<file path="src/rtl/md_unit_if.sv">
`default_nettype none
// ============================================================================
//  Module   : md_unit_if
//  Purpose  : Request / HI-LO access bundle between the execute stage and
//             the md_unit multiply/divide block.
//  Signals  : start, op[2:0], a, b     - operation request and operands
//             hi_we, lo_we, wdata      - mthi / mtlo writes
//             busy, done, hi, lo       - status and accumulator registers
//  Modports : master (execute stage side), slave (md_unit side)
//  Revision : 1.0 - initial release
// ============================================================================
interface md_unit_if #(
  parameter int WIDTH = 32
);
  logic             start;
  logic [2:0]       op;
  logic [WIDTH-1:0] a;
  logic [WIDTH-1:0] b;
  logic             hi_we;
  logic             lo_we;
  logic [WIDTH-1:0] wdata;
  logic             busy;
  logic             done;
  logic [WIDTH-1:0] hi;
  logic [WIDTH-1:0] lo;

  modport master (
    output start, op, a, b, hi_we, lo_we, wdata,
    input  busy, done, hi, lo
  );

  modport slave (
    input  start, op, a, b, hi_we, lo_we, wdata,
    output busy, done, hi, lo
  );
endinterface
`default_nettype wire

</file>
<file path="src/rtl/md_unit.sv">
`default_nettype none
// ============================================================================
//  Module   : md_unit
//  Purpose  : Iterative multiply / divide unit with HI/LO registers.
//             Multiply family commits after MUL_LAT cycles; divide uses a
//             bit-serial restoring divider and commits after WIDTH+2 cycles.
//  Ports    : clk   - rising-edge clock
//             reset - synchronous, active-high
//             bus   - md_unit_if.slave (request, mthi/mtlo, busy/done, hi/lo)
//  Options  : MD_MAC_EN - when defined, ops 4..7 (MADD(U)/MSUB(U)) are
//             accepted and accumulate into {HI,LO}; otherwise those op codes
//             are ignored and no accumulator adder is built.
//  Revision : 1.0 - initial release
// ============================================================================
module md_unit #(
  parameter int WIDTH   = 32,
  parameter int MUL_LAT = 4
) (
  input  wire logic  clk,
  input  wire logic  reset,
  md_unit_if.slave   bus
);

  localparam int c_CNT_MAX = (WIDTH > MUL_LAT) ? WIDTH : MUL_LAT;
  localparam int c_CW      = $clog2(c_CNT_MAX + 1);

  typedef enum logic [2:0] {
    S_IDLE     = 3'd0,
    S_MUL      = 3'd1,
    S_DIV_LOAD = 3'd2,
    S_DIV_ITER = 3'd3,
    S_DIV_FIX  = 3'd4
  } state_t;

  state_t             r_state;
  state_t             w_state_nxt;
  logic [c_CW-1:0]    r_cnt;
  logic [WIDTH-1:0]   r_a;
  logic [WIDTH-1:0]   r_b;
  logic               r_signed;
  logic [WIDTH-1:0]   r_hi;
  logic [WIDTH-1:0]   r_lo;
  logic               r_done;

  // Divider state: r_quo starts as the dividend magnitude and is shifted
  // left while quotient bits enter at the bottom.
  logic [WIDTH-1:0]   r_quo;
  logic [WIDTH-1:0]   r_rem;
  logic [WIDTH-1:0]   r_dvs;
  logic               r_qneg;
  logic               r_rneg;
  logic               r_dz;

  logic               w_accept;
  logic               w_mul_commit;
  logic               w_div_commit;
  logic               w_is_div;
  logic               w_op_ok;

  assign w_is_div = (bus.op[2:1] == 2'b01);

`ifdef MD_MAC_EN
  logic r_acc_en;
  logic r_acc_sub;
  assign w_op_ok = 1'b1;
`else
  assign w_op_ok = ~bus.op[2];
`endif

  // --------------------------------------------------------------------------
  // Multiply datapath: sign/zero-extend to 2*WIDTH so a single unsigned
  // multiply truncated to 2*WIDTH bits yields the correct signed product.
  // --------------------------------------------------------------------------
  logic [2*WIDTH-1:0] w_ext_a;
  logic [2*WIDTH-1:0] w_ext_b;
  logic [2*WIDTH-1:0] w_prod;
  logic [2*WIDTH-1:0] w_mul_res;

  assign w_ext_a = {{WIDTH{r_signed & r_a[WIDTH-1]}}, r_a};
  assign w_ext_b = {{WIDTH{r_signed & r_b[WIDTH-1]}}, r_b};
  assign w_prod  = w_ext_a * w_ext_b;

`ifdef MD_MAC_EN
  logic [2*WIDTH-1:0] w_hilo;
  assign w_hilo    = {r_hi, r_lo};
  assign w_mul_res = !r_acc_en ? w_prod
                   : (r_acc_sub ? (w_hilo - w_prod) : (w_hilo + w_prod));
`else
  assign w_mul_res = w_prod;
`endif

  // --------------------------------------------------------------------------
  // Divide datapath
  // --------------------------------------------------------------------------
  logic [WIDTH-1:0] w_mag_a;
  logic [WIDTH-1:0] w_mag_b;
  logic [WIDTH:0]   w_shift;
  logic [WIDTH:0]   w_diff;

  assign w_mag_a = (r_signed && r_a[WIDTH-1]) ? (~r_a + 1'b1) : r_a;
  assign w_mag_b = (r_signed && r_b[WIDTH-1]) ? (~r_b + 1'b1) : r_b;
  assign w_shift = {r_rem, r_quo[WIDTH-1]};
  // Top bit of the difference is the borrow: set means "restore".
  assign w_diff  = w_shift - {1'b0, r_dvs};

  // --------------------------------------------------------------------------
  // FSM
  // --------------------------------------------------------------------------
  always_ff @(posedge clk) begin
    if (reset) begin
      r_state <= S_IDLE;
    end else begin
      r_state <= w_state_nxt;
    end
  end

  always_comb begin
    w_state_nxt  = r_state;
    w_accept     = 1'b0;
    w_mul_commit = 1'b0;
    w_div_commit = 1'b0;
    case (r_state)
      S_IDLE: begin
        if (bus.start && w_op_ok) begin
          w_accept    = 1'b1;
          w_state_nxt = w_is_div ? S_DIV_LOAD : S_MUL;
        end
      end
      S_MUL: begin
        if (r_cnt == '0) begin
          w_mul_commit = 1'b1;
          w_state_nxt  = S_IDLE;
        end
      end
      S_DIV_LOAD: begin
        w_state_nxt = S_DIV_ITER;
      end
      S_DIV_ITER: begin
        if (r_cnt == '0) begin
          w_state_nxt = S_DIV_FIX;
        end
      end
      S_DIV_FIX: begin
        w_div_commit = 1'b1;
        w_state_nxt  = S_IDLE;
      end
      default: begin
        w_state_nxt = S_IDLE;
      end
    endcase
  end

  // --------------------------------------------------------------------------
  // Datapath registers
  // --------------------------------------------------------------------------
  always_ff @(posedge clk) begin
    if (reset) begin
      r_cnt    <= '0;
      r_a      <= '0;
      r_b      <= '0;
      r_signed <= 1'b0;
      r_hi     <= '0;
      r_lo     <= '0;
      r_done   <= 1'b0;
      r_quo    <= '0;
      r_rem    <= '0;
      r_dvs    <= '0;
      r_qneg   <= 1'b0;
      r_rneg   <= 1'b0;
      r_dz     <= 1'b0;
`ifdef MD_MAC_EN
      r_acc_en  <= 1'b0;
      r_acc_sub <= 1'b0;
`endif
    end else begin
      r_done <= w_mul_commit | w_div_commit;
      case (r_state)
        S_IDLE: begin
          if (w_accept) begin
            r_a      <= bus.a;
            r_b      <= bus.b;
            r_signed <= bus.op[0];
            r_cnt    <= w_is_div ? '0 : c_CW'(MUL_LAT - 1);
`ifdef MD_MAC_EN
            r_acc_en  <= bus.op[2];
            r_acc_sub <= bus.op[1];
`endif
          end else begin
            // mthi/mtlo only land when no operation is being accepted.
            if (bus.hi_we) r_hi <= bus.wdata;
            if (bus.lo_we) r_lo <= bus.wdata;
          end
        end
        S_MUL: begin
          if (r_cnt == '0) begin
            {r_hi, r_lo} <= w_mul_res;
          end else begin
            r_cnt <= r_cnt - 1'b1;
          end
        end
        S_DIV_LOAD: begin
          r_quo  <= w_mag_a;
          r_rem  <= '0;
          r_dvs  <= w_mag_b;
          r_qneg <= r_signed & (r_a[WIDTH-1] ^ r_b[WIDTH-1]);
          r_rneg <= r_signed & r_a[WIDTH-1];
          r_dz   <= (r_b == '0);
          r_cnt  <= c_CW'(WIDTH - 1);
        end
        S_DIV_ITER: begin
          if (!w_diff[WIDTH]) begin
            r_rem <= w_diff[WIDTH-1:0];
            r_quo <= {r_quo[WIDTH-2:0], 1'b1};
          end else begin
            r_rem <= w_shift[WIDTH-1:0];
            r_quo <= {r_quo[WIDTH-2:0], 1'b0};
          end
          if (r_cnt != '0) r_cnt <= r_cnt - 1'b1;
        end
        S_DIV_FIX: begin
          // Most-negative / -1 needs no special case: the magnitude quotient
          // 2^(WIDTH-1) with a positive sign already reads as most-negative.
          if (r_dz) begin
            r_lo <= '1;
            r_hi <= r_a;
          end else begin
            r_lo <= r_qneg ? (~r_quo + 1'b1) : r_quo;
            r_hi <= r_rneg ? (~r_rem + 1'b1) : r_rem;
          end
        end
        default: begin
        end
      endcase
    end
  end

  assign bus.busy = (r_state != S_IDLE);
  assign bus.done = r_done;
  assign bus.hi   = r_hi;
  assign bus.lo   = r_lo;

endmodule
`default_nettype wire

</file>
<file path="src/flat_wrapper.sv">
// flat-port wrapper written by rule: the top's interface ports become plain ports
module md_unit_flat 
#(
  parameter int WIDTH   = 32,
  parameter int MUL_LAT = 4
)
  (clk, reset, bus_start, bus_op, bus_a, bus_b, bus_hi_we, bus_lo_we, bus_wdata, bus_busy, bus_done, bus_hi, bus_lo);
  md_unit_if #(.WIDTH(WIDTH)) bus_i ();
  input  wire logic clk;
  input  wire logic reset;
  input wire logic [$bits(bus_i.start)-1:0] bus_start;
  input wire logic [$bits(bus_i.op)-1:0] bus_op;
  input wire logic [$bits(bus_i.a)-1:0] bus_a;
  input wire logic [$bits(bus_i.b)-1:0] bus_b;
  input wire logic [$bits(bus_i.hi_we)-1:0] bus_hi_we;
  input wire logic [$bits(bus_i.lo_we)-1:0] bus_lo_we;
  input wire logic [$bits(bus_i.wdata)-1:0] bus_wdata;
  output wire logic [$bits(bus_i.busy)-1:0] bus_busy;
  output wire logic [$bits(bus_i.done)-1:0] bus_done;
  output wire logic [$bits(bus_i.hi)-1:0] bus_hi;
  output wire logic [$bits(bus_i.lo)-1:0] bus_lo;
  assign bus_i.start = bus_start;
  assign bus_i.op = bus_op;
  assign bus_i.a = bus_a;
  assign bus_i.b = bus_b;
  assign bus_i.hi_we = bus_hi_we;
  assign bus_i.lo_we = bus_lo_we;
  assign bus_i.wdata = bus_wdata;
  assign bus_busy = bus_i.busy;
  assign bus_done = bus_i.done;
  assign bus_hi = bus_i.hi;
  assign bus_lo = bus_i.lo;
  md_unit #(.WIDTH(WIDTH), .MUL_LAT(MUL_LAT)) u_core (.clk(clk), .reset(reset), .bus(bus_i));
endmodule
</file>
<file path="config.mk">
export PLATFORM = asap7
export DESIGN_NAME = md_unit_flat
export DESIGN_NICKNAME = d
export VERILOG_FILES = /design/src/rtl/md_unit_if.sv /design/src/rtl/md_unit.sv /design/src/flat_wrapper.sv
export SDC_FILE = /design/constraint.sdc
export NUM_CORES = 2
export LEC_CHECK = 0
export BUFFER_PORTS_ARGS = -buffer_cell BUFx2_ASAP7_75t_R
export CAP_MARGIN = 20
export CORE_MARGIN = 2
export CORE_UTILIZATION = 43
export CORNER = WC
export CTS_CLUSTER_SIZE = 10
export DETAILED_ROUTE_END_ITERATION = 10
export PLACE_DENSITY_LB_ADDON = 0.12
export SETUP_SLACK_MARGIN = 2.0
export SLEW_MARGIN = 20
export SYNTH_ARGS = -nofsm -noshare
export SYNTH_HDL_FRONTEND = slang
export SYNTH_SLANG_ARGS = --single-unit
</file>
<file path="constraint.sdc">
# times in ps, capacitances in fF
create_clock -name clk -period 4170 [get_ports clk]
set_clock_uncertainty 15 [all_clocks]
set_input_delay 834 -clock clk [delete_from_list [all_inputs] [get_ports clk]]
set_output_delay 834 -clock clk [all_outputs]
set_load 10 [all_outputs]
</file>
==> impl_metrics.tcl <==
set metrics [dict create \
    hold_viol_final 0 \
    die_area_um2 2180 \
    die_w_um 46.7 \
    postCtsHoldBufs 0 \
    rrSetupSlack_ps 2170 \
    ctsLongestPathBuffers 3 \
    initial_utilization_pct 43.4 \
    grt_pass1_wl_mm 33.4 \
    endpoint "u_core.bus.hi[24]" \
    cts.htree.levels 1 \
    synth-warning-count 1 \
    root_buffer "BUFx16f" \
    yosysTopAreaCellShare_pct 26.9 \
    stdcell_count 7481 \
    drt_wl_total_mm 23.2 \
    async_reset_ff_share_pct 0 \
    rsz0062_at_grt "no" \
    multi_input_area_um2 584 \
    p_leak_nw 10200 \
    synth-seq-area-share_pct 8.85 \
    nFillCells 9898 \
    post-route-min-period_ps 2000 \
    slew_headroom_pct 19.0 \
    ys_types 48 \
    drc_errors 0 \
    clock-sinks 238 \
    p_per_area_nw_per_um2 595 \
    syn_inst 7341 \
    max-vdd-ir-drop_mv 0.527 \
    place_inst 7421 \
    tns_ps 0 \
    worst_slew_pin_slew_ps 259 \
    maxCapViolCount 0 \
    cp.arrival_ps 2076 \
    cts_resized 0 \
    regArea_um2 70.8 \
    gr-total-overflow 0 \
    r2r_cells 32 \
    end_kind "flop" \
    gp_congestion 0.616 \
    track_usage_pct 12.6 \
    numCtsBuffers 27 \
    ys_ff_latch 238 \
    finalSetupViolations 0 \
    via_per_inst 7.56 \
    cpPeakStageDelay_ps 160 \
    rows 157 \
    grt_max_degree 65 \
    syn_nets 8477 \
    avgSynthCellArea_um2 0.107 \
    status "complete, no violations" \
    vias 56561 \
    n_antenna_cell 0 \
    wl_per_cell_um 3.10 \
    coreArea_um2 1810 \
    whs_ps 64.7 \
    utilization_pct 43.9 \
    dp_hpwl_mm 18.6 \
    synth_flop_cell "DFFHQNx1" \
    hp-class "reg -> reg" \
    grt_pass1_vias 51121 \
    cts_tree "done" \
    yosysTopAreaCell "FAx1" \
    io_buffers 169 \
    worstSkewPairLatency_ps 120 \
    cp-start-kind "flop" \
    crit_slowest_cell "DFFHQNx2" \
    path_clk_slew_ps 17 \
    first_pass_iters 7 \
    drive_gt1_share_pct 25.6 \
    cp-startpoint "u_core.r_b[2]" \
    io_pins 170 \
    power.total_uw 471 \
    path_class "reg -> reg" \
    first_iter_violations 1570 \
    r2r-end "u_core.bus.hi[24]" \
    max_freq_ghz 0.500 \
    chipHeight_um 46.7 \
    critical_path.max_fanout 22 \
    ant_nets 0 \
    cts_setup_buffers 0 \
    drv_slew 0 \
    final.period_utilization_pct 48.0 \
    required_ps 4246 \
    syn_area_um2 784 \
    nets 8204 \
    cpMostUsedCell "FAx1" \
    reg2reg_from "u_core.r_b[2]" \
    area_growth_pct 1.02 \
    synthTopCellsByArea "FAx1, NOR2x1, INVx1" \
]
[worst max-delay path, delay by kind of cell (launching register included)]
| family | cells | cell delay, ps |
|---|---|---|
| AOI/OAI and AO/OA | 13 | 598 |
| adders and majority gates | 8 | 567 |
| buffers and inverters | 4 | 229 |
| and+or+nand+nor | 3 | 160 |
| DFF | 1 | 160 |
| xor gates and xnor gates | 4 | 218 |
[how the worst min path moves through the flow]
| stage | startpoint | end | slack, ps | depth (start not counted) |
|---|---|---|---|---|
| 6_report | u_core.r_cnt[5] | u_core.r_cnt[5] | 65 | 1 |
| 4_1_cts | u_core.r_cnt[5] | u_core.r_cnt[5] | 65 | 1 |
| 5_1_grt | u_core.r_cnt[5] | u_core.r_cnt[5] | 68 | 1 |
| 3_3_place_gp | u_core.r_cnt[5] | u_core.r_cnt[5] | 64 | 1 |
| 2_1_floorplan | u_core.r_cnt[5] | u_core.r_cnt[5] | 61 | 1 |
| 3_5_place_dp | u_core.r_cnt[5] | u_core.r_cnt[5] | 65 | 1 |
[through the flow]
step                setup WS, ps  instance area [um2]
finish                      2170                  792
global route                2097                  792
CTS                         2174                  789
detailed placement          2179                  776
global placement            2187                  775
floorplan                   2260                  784
[power breakdown]
part / total, mW / internal (mW) / switching [mW]
combinational: 0.311 / 0.123 / 0.179
sequential: 0.0809 / 0.0642 / 0.0161
clock: 0.0790 / 0.0533 / 0.0255
total: 0.471 / 0.241 / 0.221
[sequential cells by signal, summed over array words and instances, names as in the netlist]
signal and flops:
u_core.r_a 32, u_core.r_quo 32, u_core.r_rneg 1, u_core.r_dvs 32, u_core.r_signed 1, u_core.bus.lo 32
u_core.bus.hi 32, u_core.r_dz 1, u_core.r_cnt 6, u_core.r_b 32, u_core.r_rem 32, u_core.bus.done 1
u_core.r_qneg 1, u_core.r_state 3
[placed cells by master (no fill, tap or decap), types with 12 or more instances in the layout]
master       n
AND2x2     151
AND3x1     111
AND4x1      28
AO21x1     213
AO221x1     74
AO32x1      41
AOI211x1    14
AOI21x1     22
BUFx2      236
BUFx24      24
BUFx3       39
BUFx5       13
DFFHQNx1   169
DFFHQNx2    42
DFFHQNx3    27
FAx1      1032
INVx1     1994
MAJx2      132
NAND2x1    226
NOR2x1    1129
OA211x2    162
OA21x2     137
OAI21x1     51
OAI22x1     13
OR2x2      221
OR3x1      104
OR4x1       12
XNOR2x2    375
XOR2x2     194
[layer usage]
layer / GRT usage [%] / wire [um] / up-vias
M7: 0 / 0 / -
M6: 0 / 7 / 0
M3: 25.1 / 11100 / 3940
M1: - / - / 18559
M5: 1.02 / 288 / 6
M2: 31.9 / 9070 / 33825
M4: 3.51 / 2770 / 231
[synth_stat cells (all sizes together), types with 2 or more instances]
master	n
INV	2002
NOR2	1129
FA	1032
BUF	592
XNOR2	380
DFFHQN	238
NAND2	226
OR2	221
AO21	213
XOR2	195
OA211	162
AND2	151
OA21	137
MAJ	132
AND3	115
OR3	104
AO221	74
OAI21	51
AO32	41
AND4	28
AOI21	22
AOI211	14
OAI22	13
OR4	12
AND5	9
AO22	9
OA22	7
OR5	7
AO211	5
AOI22	3
NAND3	3
OA222	3
OA31	3
AOI221	2
NOR3	2
[cells by family (layout without fill, tap and decap cells)]
group	after synthesis	after routing	share of synthesized area [%]
adders and majority gates	1164	1164	29.1
and+or+nand+nor	2007	2007	22.6
xor gates and xnor gates	575	575	11.8
buffers and inverters	2594	2341	16.7
AOI/OAI and AO/OA	763	763	11.0
DFF	238	238	8.85
[area by class of cell]
type,instances,area share (%)
clock buffers,49,1.65
inverters,2002,11.1
multi-input cells,4509,73.7
flip-flops and latches,238,8.94
well taps,393,1.45
repair buffers,290,3.20
Power figures use the tool's default switching activity.
